===== src/rtl/crypt_pkg.sv =====
// Shared definitions for the stream cipher pair (encryptor / decryptor).
package crypt_pkg;

  typedef logic [7:0] byte_t;

  // Secret key material, "K3yS3cr".
  localparam int SECRET_LEN   = 7;
  localparam int SECRET_IDX_W = $clog2(SECRET_LEN);
  localparam byte_t SECRET [0:SECRET_LEN-1] = '{
    8'h4B, 8'h33, 8'h79, 8'h53, 8'h33, 8'h63, 8'h72
  };

  // Undo the position offset first, then the key XOR.
  function automatic byte_t dec_byte(input byte_t c, input byte_t i, input byte_t key);
    byte_t t;
    t = c - i;
    return t ^ key;
  endfunction

  // Forward cipher: key XOR, then add the position offset (mod 256).
  function automatic byte_t enc_byte(input byte_t p, input byte_t i, input byte_t key);
    byte_t t;
    t = p ^ key;
    return t + i;
  endfunction

endpackage


===== src/rtl/key_index_ctr.sv =====
// Key index counter: walks 0..SEC_LEN-1 and wraps, with a clear that wins over step.
module key_index_ctr #(
  parameter int SEC_LEN = 7,
  localparam int KW = (SEC_LEN > 1) ? $clog2(SEC_LEN) : 1
) (
  input  logic          clk,
  input  logic          rst,
  input  logic          step,
  input  logic          clear,
  output logic [KW-1:0] k
);

  localparam logic [KW-1:0] K_MAX = KW'(SEC_LEN - 1);

  logic [KW-1:0] k_reg;

  // Advance on step, wrap at the last key byte, return to 0 on clear.
  always_ff @(posedge clk) begin
    if (rst) begin
      k_reg <= '0;
    end else if (clear) begin
      k_reg <= '0;
    end else if (step) begin
      k_reg <= (k_reg == K_MAX) ? '0 : k_reg + 1'b1;
    end
  end

  assign k = k_reg;

endmodule


===== src/rtl/stream_decryptor.sv =====
// Byte-serial, frame-aware decryptor with a single registered output stage.
module stream_decryptor
  import crypt_pkg::*;
#(
  parameter int MSG_LEN = 16,
  parameter int SEC_LEN = 7
) (
  input  logic       clk,
  input  logic       rst,
  input  logic       in_valid,
  output logic       in_ready,
  input  logic [7:0] in_data,
  input  logic       in_last,
  output logic       out_valid,
  input  logic       out_ready,
  output logic [7:0] out_data,
  output logic       out_last,
  output logic       frame_err,
  output logic       busy
);

  localparam int IW = (MSG_LEN > 1) ? $clog2(MSG_LEN) : 1;
  localparam int KW = (SEC_LEN > 1) ? $clog2(SEC_LEN) : 1;
  localparam logic [IW-1:0] I_MAX = IW'(MSG_LEN - 1);

  typedef enum logic {IDLE, RUN} dec_state_t;

  dec_state_t    state_reg, state_next;
  logic [IW-1:0] i_reg;
  logic [KW-1:0] k_val;

  logic       out_valid_reg;
  byte_t      out_data_reg;
  logic       out_last_reg;
  logic       frame_err_reg;

  logic       accept;
  logic       at_max;
  logic       end_msg;
  logic       err_next;
  byte_t      i_byte;
  byte_t      key;
  byte_t      plain;
  logic       busy_next;

  // The output register can take a new byte whenever it is empty or draining.
  assign in_ready = !out_valid_reg || out_ready;
  assign accept   = in_valid && in_ready;

  // A message closes on whichever comes first: the sender's last flag or the final index.
  assign at_max   = (i_reg == I_MAX);
  assign end_msg  = in_last || at_max;
  assign err_next = accept && end_msg && (in_last != at_max);

  // Offset uses only the low byte of the index, so it wraps modulo 256.
  assign i_byte = 8'(i_reg);
  assign key    = SECRET[SECRET_IDX_W'(k_val)];
  assign plain  = dec_byte(in_data, i_byte, key);

  key_index_ctr #(
    .SEC_LEN (SEC_LEN)
  ) u_key_index_ctr (
    .clk   (clk),
    .rst   (rst),
    .step  (accept),
    .clear (accept && end_msg),
    .k     (k_val)
  );

  // Byte index within the message: advances per accept, clears at message end.
  always_ff @(posedge clk) begin
    if (rst) begin
      i_reg <= '0;
    end else if (accept) begin
      i_reg <= end_msg ? '0 : i_reg + 1'b1;
    end
  end

  // FSM state register.
  always_ff @(posedge clk) begin
    if (rst) begin
      state_reg <= IDLE;
    end else begin
      state_reg <= state_next;
    end
  end

  // Next-state: enter RUN on a non-final first byte, leave on the final byte.
  always_comb begin
    state_next = state_reg;
    busy_next  = 1'b0;
    case (state_reg)
      IDLE: begin
        if (accept && !end_msg) begin
          state_next = RUN;
        end
      end
      RUN: begin
        busy_next = 1'b1;
        if (accept && end_msg) begin
          state_next = IDLE;
        end
      end
      default: state_next = IDLE;
    endcase
  end

  assign busy = busy_next;

  // Output stage: load on accept, drop valid after a drain with no new byte.
  always_ff @(posedge clk) begin
    if (rst) begin
      out_valid_reg <= 1'b0;
      out_data_reg  <= '0;
      out_last_reg  <= 1'b0;
    end else if (accept) begin
      out_valid_reg <= 1'b1;
      out_data_reg  <= plain;
      out_last_reg  <= end_msg;
    end else if (out_ready) begin
      out_valid_reg <= 1'b0;
    end
  end

  // Framing error is a single-cycle pulse tied to the offending byte's load.
  always_ff @(posedge clk) begin
    if (rst) begin
      frame_err_reg <= 1'b0;
    end else begin
      frame_err_reg <= err_next;
    end
  end

  assign out_valid = out_valid_reg;
  assign out_data  = out_data_reg;
  assign out_last  = out_last_reg;
  assign frame_err = frame_err_reg;

endmodule


===== config.mk =====
export PLATFORM = asap7
export DESIGN_NAME = stream_decryptor
export DESIGN_NICKNAME = d
export VERILOG_FILES = /design/src/rtl/crypt_pkg.sv /design/src/rtl/key_index_ctr.sv /design/src/rtl/stream_decryptor.sv
export SDC_FILE = /design/constraint.sdc
export NUM_CORES = 1
export LEC_CHECK = 0
export BUFFER_PORTS_ARGS = -buffer_cell BUFx4_ASAP7_75t_R
export CORE_MARGIN = 0.75
export CORE_UTILIZATION = 35
export CORNER = TC
export CTS_CLUSTER_DIAMETER = 10
export DETAILED_ROUTE_END_ITERATION = 16
export PLACE_DENSITY_LB_ADDON = 0.08
export SYNTH_ARGS = -nofsm -noshare
export SYNTH_HDL_FRONTEND = slang
export SYNTH_SLANG_ARGS = --single-unit

===== constraint.sdc =====
# times in ps, capacitances in fF
create_clock -name clk -period 290 [get_ports clk]
set_input_delay 43.5 -clock clk [delete_from_list [all_inputs] [get_ports clk]]
set_output_delay 43.5 -clock clk [all_outputs]
set_load 5 [all_outputs]

==> metrics.md, run 1 <==
| Metric | Value |
|---|---|
| Critical path's slowest cell | `DFFHQNx1` |
| Antenna diode count | `0` |
| Top cells by area, synth | `DFFHQNx1 (30%), OA211x2 (6.9%), XNOR2x2 (6.1%), AOI21x1 (5.7%), INVx1 (5.7%)` |
| Final net count | `185` |
| Mean area per synthesized cell | `0.125 sq um` |
| Post-CTS Hold Buffers | `0` |
| Largest area contributor in the netlist | `DFFHQNx1` |
| Initial Util | `36.5%` |
| Cell Rows | `26` |
| Busiest grt layer | `M2` |
| Synth Warn # | `1` |
| Top-area cell type share of the netlist area | `29.9%` |
| Max-slew violation count | `0` |
| First-pass GRT wire length | `558 um` |
| Routed vias/inst | `5.77` |
| FMAX | `3840 MHz` |
| Hold Vio Cnt, Final | `0` |
| Multi-input logic area | `10.8 sq um` |
| Fraction of layout cells with a size suffix above 1 | `40.0%` |
| DR pass1 iterations | `2` |
| Die span in y | `8.78 um` |
| DRT Wirelength | `326 um` |
| Setup CP Type | `reg2reg` |
| Startpoint Class | `flop` |
| Largest register FFs | `8` |
| #FFs+latches synth | `19` |
| Fin util | `43.6%` |
| Antenna viol nets, final | `0` |
| Most frequent CP cell | `MAJx2` |
| CTS sink count | `19` |
| Vias in the first global route | `1,337` |
| Pin count of the biggest net entering global routing | `16` |
| Count of different cell masters after synthesis | `31` |
| Mapped Nets | `162` |
| M3 Use GR | `11.6%` |
| Clock skew | `4.05 ps` |
| Hpwl dp | `258 um` |
| Longest Clk Path Bufs | `2` |
| Root Driver | `BUFx2` |
| Total leakage power | `18.4 nW` |
| Post_cts resized | `0` |
| CTS Buf Count | `3` |
| CP arrival | `305 ps` |
| # DRC | `0` |
| Grt ovf | `0` |
| Sequential element share of the synthesized area | `29.9%` |
| Hold_ws | `14.5 ps` |
| Setup TNS after final layout | `0 ps` |
| Max-cap viol count | `0` |
| Crit end category | `flop` |
| RSZ-0062 raised after global routing | `false` |
| Clk slew on worst S/H paths | `36 ps` |
| Post-synthesis cell count | `148` |
| Clock latency on the worst-skew pair | `46 ps` |
| Core Area | `50.8 sq um` |
| Area delta synth->final | `19.5%` |
| GRT M4 Usage | `1.99%` |
| Worst-Margin Slew | `122 ps` |
| Tmin final | `260 ps` |
| Status | `finished, final reports clean` |
| Via count | `1,280` |
| Register Area | `5.54 sq um` |
| Routed len/inst | `1.47 um` |
| Initial DRC Count | `35` |
| CP Cell Sequence | `INVx1 -> FAx1 -> MAJx2 -> MAJx2 -> OR4x1 -> OA211x2` |
| CTS tree | `done` |
| GPL Wtd Cong | `0.500` |
| Req. time, crit path | `335 ps` |
| Final setup viols | `0` |
| Number of fillers in the final layout | `276` |
| Global Route M2 Usage | `12.2%` |
| Hold Path Class | `in2reg` |
| Mapped cell area | `18.5 sq um` |
| I/O pin count | `26` |
| Max VDD drop | `1.94 mV` |
| Total track usage | `5.72%` |
| Pwr dens | `8210 mW/mm^2` |
| Die area | `77.0 sq um` |
| Port-buffer cells | `25` |
| DIE WIDTH | `8.78 um` |
| Fin crit share | `89.7%` |
| Slew HR | `61.9%` |
| CP peak stage delay | `59 ps` |
| H-tree levels | `1` |
| Post-CTS setup buffer count | `0` |
| CP Max Fanout | `4` |
-- cell families (layout without fill, tap and decap cells) --
| group | Yosys count | count (layout) | synth area share [%] |
|---|---|---|---|
| adders and majority gates | 3 | 3 | 2.52 |
| AOI/OAI and AO/OA | 47 | 47 | 29.3 |
| DFF | 19 | 19 | 29.9 |
| xor gates and xnor gates | 11 | 11 | 9.76 |
| buffers and inverters | 36 | 58 | 12.0 |
| and+or+nand+nor | 32 | 32 | 16.5 |
-- cell usage after synthesis --
cell type and instances:
DFFHQNx1 19, MAJx2 2, AND3x1 1, AND2x2 1, XNOR2x1 3, OR2x2 3
BUFx4f 1, OA211x2 11, BUFx6f 3, OR5x1 1, AOI211x1 3, OA21x2 7
NOR2x1 6, BUFx2 5, INVx1 24, OAI22x1 1, NAND2x1 8, AND4x1 3
NOR3x1 1, XOR2x2 1, AOI21x1 9, OAI21x1 3, FAx1 1, BUFx3 3
OA31x2 1, XNOR2x2 7, OA222x2 1, OR3x1 4, NAND3x1 1, AO21x1 11
OR4x1 3
-- final cells by class --
| class | count | area share (%) |
|---|---|---|
| Clock buffer | 4 | 1.32 |
| Multi-Input combinational cell | 93 | 48.6 |
| Tap cell | 52 | 6.85 |
| Sequential cell | 19 | 25.0 |
| Timing Repair Buffer | 30 | 13.5 |
| Inverter | 24 | 4.74 |
-- per-stage QoR --
stage                     setup WS [ps]  total power, W  cell area [sq um]  std cells
after floorplan                    6.40        0.000132               18.5        148
after global placement             32.2        0.000146               21.9        218
after detailed placement           31.1        0.000146               21.9        218
after CTS                          30.1        0.000183               22.1        222
after global routing               21.2        0.000188               22.1        222
final                              29.8        0.000182               22.1        222
-- worst paths after layout --
check / from / end / cells after the start / slack [ps]
hold reg to reg: out_data[5] / out_data[5] / 2 / 66
setup / recovery: i_reg[1] / out_data[4] / 6 / 30
setup reg to reg: i_reg[1] / out_data[4] / 6 / 30
hold / removal: rst / i_reg[2] / 2 / 15
-- worst max-delay path, delay by kind of cell, from the launching register on --
kind	cells	cell delay, ps
compound gates	1	36
fa+ha+maj	3	102
buf+inv	1	25
flops	1	59
simple gates	1	36
-- metal layers --
metal | share of wire (%) | up-vias | routed length, um
M1 | - | 535 | -
M2 | 42 | 682 | 136
M3 | 49 | 43 | 160
M4 | 4.9 | 20 | 16
M5 | 4.0 | 0 | 13
M6 | 0 | 0 | 0
M7 | 0 | - | 0
-- cells in the final DEF (no fill, tap or decap) --
cell type	n
AND2x2	1
AND3x1	1
AND4x1	3
AO21x1	11
AOI211x1	3
AOI21x1	9
BUFx2	4
BUFx3	5
BUFx4	25
DFFHQNx1	19
FAx1	1
INVx1	24
MAJx2	2
NAND2x1	8
NAND3x1	1
NOR2x1	6
NOR3x1	1
OA211x2	11
OA21x2	7
OA222x2	1
OA31x2	1
OAI21x1	3
OAI22x1	1
OR2x2	3
OR3x1	4
OR4x1	3
OR5x1	1
XNOR2x1	3
XNOR2x2	7
XOR2x2	1
-- power breakdown --
part | switching [W] | total (W) | internal [W]
registers | 0.00000327 | 0.0000860 | 0.0000827
clock network | 0.0000249 | 0.0000391 | 0.0000141
logic | 0.0000292 | 0.0000568 | 0.0000276
total | 0.0000574 | 0.000182 | 0.000124
(Power assumes the default switching activity.)
==> run 2: changes to the inputs <==
- clock period: 290 -> 250 ps (I/O delays scaled with it)
==> run 2 against run 1 <==
  * Cell count up 1.8%
  * Setup slack got worse by 26 ps
  * Core utilization up 1.1 points
  * Global-route usage is 0.31 points higher
  * Count of clock-buffer cells in the layout is the same
  * First-iteration DRC count down 43%
  * Clock power grew 53%
  * Largest power group unchanged
==> metrics.md, run 2 (synthesis gave the netlist of run 1 again) <==
| Metric | Value |
|---|---|
| Status | `finished, final reports clean` |
| Wl on M2 | `144 um (+5.9%)` |
| Vias in the first global route | `1,317 (-1.5%)` |
| Cell Rows | `26 (unchanged)` |
| First-pass GRT wire length | `577 um (+3.4%)` |
| CP arrival | `294 ps (-11 ps)` |
| Longest Clk Path Bufs | `2 (unchanged)` |
| Max-cap viol count | `0 (unchanged)` |
| Global Route M2 Usage | `13.0% (+0.76 points)` |
| Antenna viol nets, final | `0 (unchanged)` |
| Setup Slack @ Placement | `3.66 ps (-27.4 ps)` |
| Crit end category | `flop` |
| Setup CP Type | `reg2reg` |
| Fin crit share | `98.6% (+8.8 points)` |
| Post-route design area | `22.7 sq um (+2.5%)` |
| Pin count of the biggest net entering global routing | `16 (unchanged)` |
| RSZ-0062 raised after global routing | `true` |
| Tmin final | `246 ps (-13.8 ps)` |
| Total track usage | `6.03% (+0.31 points)` |
| Req. time, crit path | `298 ps (-37 ps)` |
| Placed Instance Area | `22.2 sq um (+1.5%)` |
| # DRC | `0 (unchanged)` |
| Die span in y | `8.78 um (unchanged)` |
| CTS sink count | `19 (unchanged)` |
| Core Area | `50.8 sq um (unchanged)` |
| Grt ovf | `0 (unchanged)` |
| Critical path's slowest cell | `DFFHQNx1` |
| Startpoint Class | `flop` |
| Post_cts resized | `0 (unchanged)` |
| Clock latency on the worst-skew pair | `47 ps (about the same)` |
| Pwr dens | `9990 mW/mm^2 (+22%)` |
| Area delta synth->final | `22.5%` |
| M3 Use GR | `11.9% (+0.29 points)` |
| Most frequent CP cell | `MAJx2` |
| Root Driver | `BUFx2` |
| H-tree levels | `1 (unchanged)` |
| Die area | `77.0 sq um (unchanged)` |
| Most common cell after layout, fill and taps aside | `BUFx4` |
| DR pass1 iterations | `2 (unchanged)` |
| CP peak stage delay | `63 ps (+4 ps)` |
| GRT M4 Usage | `2.52% (+0.54 points)` |
| Hold Vio Cnt, Final | `0 (unchanged)` |
| GPL Wtd Cong | `0.508 (+1.5%)` |
| I/O pin count | `26 (unchanged)` |
| Commonest cells after routing, fill and taps aside | `BUFx4 (25), INVx1 (23), DFFHQNx1 (19)` |
| Non-Filler Instances | `226 (+1.8%)` |
| Initial Util | `36.5% (unchanged)` |
| Largest register FFs | `8 (unchanged)` |
| DIE WIDTH | `8.78 um (unchanged)` |
| Hold path depth | `2 (unchanged)` |
| Final worst-path setup slack | `3.58 ps (-26.2 ps)` |
| Routed wl M4 | `23 um (+44%)` |
| Final net count | `189 (+2.2%)` |
| Hold Path Class | `in2reg` |
| Antenna diode count | `0 (unchanged)` |
| DRT Wirelength | `355 um (+8.9%)` |
| Worst-Margin Slew | `73.0 ps (-48.9 ps)` |
| Total leakage power | `19.4 nW (+5.7%)` |
| CP Cell Sequence | `INVx2 -> FAx1 -> MAJx2 -> MAJx2 -> OR4x1 -> OA211x2` |
| Final setup viols | `0 (unchanged)` |
| Routed len/inst | `1.57 um (+7.0%)` |
| FMAX | `4060 MHz (+5.6%)` |
| Initial DRC Count | `20 (-43%)` |
| Flop-to-flop setup slack | `4 ps (-26 ps)` |
| CTS Buf Count | `3 (unchanged)` |
| Reg2reg path depth | `6 (unchanged)` |
| Via count | `1,331 (+4.0%)` |
| CP Max Fanout | `4 (unchanged)` |
| Slew HR | `77.2% (+15 points)` |
| Port-buffer cells | `25 (unchanged)` |
| Busiest grt layer | `M2` |
| Clk slew on worst S/H paths | `36 ps (about the same)` |
| M3 routed WL | `171 um (+6.9%)` |
| Fraction of layout cells with a size suffix above 1 | `42.5% (+2.5 points)` |
| DP Cell Count | `221 (+1.4%)` |
| Routed vias/inst | `5.89 (+2.1%)` |
| Total Power Consumption | `0.000227 W (+25%)` |
| Clock skew | `3.39 ps (-0.654 ps)` |
| Max-slew violation count | `0 (unchanged)` |
| Max VDD drop | `2.05 mV (+5.7%)` |
| Hpwl dp | `279 um (+8.4%)` |
| CTS tree | `done` |
-- run 2: cell types whose count changed in the layout (fill, tap and decap cells not counted), sizes merged --
cell,before,now
BUF,34,38
-- run 2: worst max-delay path, delay by kind of cell, from the launching register on --
family          cells  cell delay (ps)
compound gates      1               35
simple gates        1               37
flops               1               63
buf+inv             1               19
fa+ha+maj           3               91
-- run 2: what timing repair did --
action,CTS,global route
hold buffers,0,0
setup buffers,0,1
setup endpoints to repair,0,4
-- run 2: stage by stage --
step | TNS, ps | util, % | hold WS (ps)
6_report | 0 | 44.7 | 6.09
4_1_cts | 0 | 44.5 | 5.49
2_1_floorplan | -47.3 | - | 42.6
5_1_grt | -20.9 | 44.7 | 2.76
3_3_place_gp | 0 | 43.7 | 64.7
3_5_place_dp | 0 | 43.7 | 64.6
-- run 2: metal layers --
layer | vias up | share of wire [%]
M5 | 0 | 4.5
M3 | 54 | 48
M4 | 21 | 6.5
M2 | 713 | 41
M7 | - | 0
M6 | 0 | 0
M1 | 543 | -
-- run 2: power by group --
group	switching (W)	total (W)	internal [W]
combinational	0.0000344	0.0000671	0.0000327
sequential	0.00000393	0.0000999	0.0000959
clock	0.0000307	0.0000599	0.0000292
-- run 2: final timing paths --
check	start	endpoint
worst min register to register	out_data[5]	out_data[5]
worst min-delay path	rst	out_valid
worst max-delay path	i_reg[1]	out_data[4]
worst max register to register	i_reg[1]	out_data[4]
-- run 2: cell type report --
type | count | area, sq um
Fill cell | 279 | 28.1
Multi-Input combinational cell | 93 | 10.8
Sequential cell | 19 | 5.54
Timing Repair Buffer | 34 | 3.34
Tap cell | 52 | 1.52
Inverter | 24 | 1.06
Clock buffer | 4 | 0.423
==> run 3: changes to the inputs <==
- CAP_MARGIN: default -> 10
- CTS_BUF_LIST: default -> BUFx4_ASAP7_75t_R
- CTS_CLUSTER_SIZE: default -> 24
==> run 3 against run 2 <==
  * Hold slack got worse by 1.5 ps
  * Highest routed layer unchanged
  * Design area rose by 0.51%
  * Sequential power barely moved
  * Maximum frequency grew 0.78%
==> metrics.md, run 3 (synthesis gave the netlist of run 1 again) <==
| Metric | Value |
|---|---|
| Vias in the first global route | `1,329 (+0.91%)` |
| Number of fillers in the final layout | `281 (+0.72%)` |
| Commonest cells after routing, fill and taps aside | `BUFx4 (28), INVx1 (23), DFFHQNx1 (19)` |
| CTS sink count | `19 (unchanged)` |
| Non-Filler Instances | `228 (+0.88%)` |
| DP Cell Count | `221 (unchanged)` |
| I/O pin count | `26 (unchanged)` |
| Fin util | `44.9% (+0.23 points)` |
| CP arrival | `294 ps (about the same)` |
| Area delta synth->final | `23.1%` |
| Post-route design area | `22.8 sq um (+0.51%)` |
| Reg2reg path depth | `6 (unchanged)` |
| RSZ-0062 raised after global routing | `true` |
| FMAX | `4090 MHz (+0.78%)` |
| Core Area | `50.8 sq um (unchanged)` |
| Total Power Consumption | `0.000222 W (-2.1%)` |
| Flop-to-flop setup slack | `5 ps (+2 ps)` |
| Slew HR | `77.0% (-0.18 points)` |
| Hold path depth | `2 (unchanged)` |
| DR pass1 iterations | `2 (unchanged)` |
| Final net count | `191 (+1.1%)` |
| Grt ovf | `0 (unchanged)` |
| Hpwl dp | `279 um (unchanged)` |
| CTS tree | `done` |
| Startpoint Class | `flop` |
| DIE WIDTH | `8.78 um (unchanged)` |
| GPL Wtd Cong | `0.508 (unchanged)` |
| CP Max Fanout | `4 (unchanged)` |
| H-tree levels | `1 (unchanged)` |
| Hold Path Class | `in2reg` |
| Via count | `1,349 (+1.4%)` |
| Max-slew violation count | `0 (unchanged)` |
| Die area | `77.0 sq um (unchanged)` |
| Setup CP Type | `reg2reg` |
| CTS Buf Count | `3 (unchanged)` |
| Total track usage | `6.02% (-0.0095 points)` |
| Tmin final | `245 ps (-1.91 ps)` |
| Pwr dens | `9730 mW/mm^2 (-2.6%)` |
| Hold Vio Cnt, Final | `0 (unchanged)` |
| Antenna viol nets, final | `0 (unchanged)` |
| Most common cell after layout, fill and taps aside | `BUFx4` |
| Crit end category | `flop` |
| Die span in y | `8.78 um (unchanged)` |
| Antenna diode count | `0 (unchanged)` |
| Initial Util | `36.5% (unchanged)` |
| Placed Instance Area | `22.2 sq um (unchanged)` |
| Root Driver | `BUFx4` |
| Final setup viols | `0 (unchanged)` |
| Longest Clk Path Bufs | `2 (unchanged)` |
| Req. time, crit path | `300 ps (+2 ps)` |
| # DRC | `0 (unchanged)` |
| Clk slew on worst S/H paths | `23 ps (-13 ps)` |
| Pin count of the biggest net entering global routing | `16 (unchanged)` |
| Port-buffer cells | `25 (unchanged)` |
| Clock latency on the worst-skew pair | `52 ps (+5 ps)` |
| Max VDD drop | `3.09 mV (+51%)` |
| Worst-Margin Slew | `73.6 ps (+0.586 ps)` |
| First-pass GRT wire length | `581 um (+0.69%)` |
| Setup TNS after final layout | `0 ps (unchanged)` |
| Max-cap viol count | `0 (unchanged)` |
| Fraction of layout cells with a size suffix above 1 | `43.2% (+0.65 points)` |
| Initial DRC Count | `11 (-45%)` |
| Largest register FFs | `8 (unchanged)` |
| Status | `finished, final reports clean` |
| Total leakage power | `19.6 nW (+1.0%)` |
| Routed len/inst | `1.56 um (-0.88%)` |
| DRT Wirelength | `355 um (unchanged)` |
| Clock skew | `2.06 ps (-1.33 ps)` |
| Fin crit share | `97.8% (-0.76 points)` |
| Routed vias/inst | `5.92 (+0.46%)` |
| Cell Rows | `26 (unchanged)` |
[run 3: worst max-delay path: stages, from the launching register on]
cell and delay (ps):
DFFHQNx1 60, INVx2 19, FAx1 24, MAJx2 33
MAJx2 33, OR4x1 36, OA211x2 35
[run 3: report_power, final]
part | switching [W] | leakage [nW] | total, W | internal (W)
Sequential | 0.00000392 | 4.27 | 0.000100 | 0.0000962
Combinational | 0.0000345 | 14.9 | 0.0000679 | 0.0000334
Clock | 0.0000310 | 0.409 | 0.0000539 | 0.0000229
Total | 0.0000695 | 19.6 | 0.000222 | 0.000152
[run 3: through the flow]
stage	setup WS (ps)	hold WS [ps]
after floorplan	-21.0	42.6
after global placement	2.78	64.7
after detailed placement	3.66	64.6
after CTS	3.17	4.86
after global routing	-4.51	3.86
final	5.49	4.59
[run 3: repair_timing]
item / 4_1_cts / 5_1_grt
hold buffers: 0 / 0
gates resized for setup: 0 / 0
endpoints found under the setup margin: 0 / 3
setup buffers: 0 / 3
[run 3: final cells by class]
type | count | area [sq um] | area share (%)
sequential | 19 | 5.54 | 24.3
tap | 52 | 1.52 | 6.65
multi-input combinational | 93 | 10.8 | 47.4
timing repair buffer | 36 | 3.51 | 15.4
clock inverter | 1 | 0.0583 | 0.256
inverter | 24 | 1.06 | 4.66
clock buffer | 3 | 0.306 | 1.34
[run 3: final timing paths]
check,from,to
setup / recovery,i_reg[1],out_data[4]
hold / removal,rst,out_valid
setup reg to reg,i_reg[1],out_data[4]
hold reg to reg,out_data[5],out_data[5]
[run 3: layer usage]
layer / wire, um / GRT usage (%) / vias up
M5: 15 / 1.47 / 0
M2: 149 / 13.0 / 732
M1: - / - / 548
M3: 171 / 12.2 / 51
M7: 0 / 0 / -
M6: 0 / 0 / 0
M4: 18 / 2.52 / 18
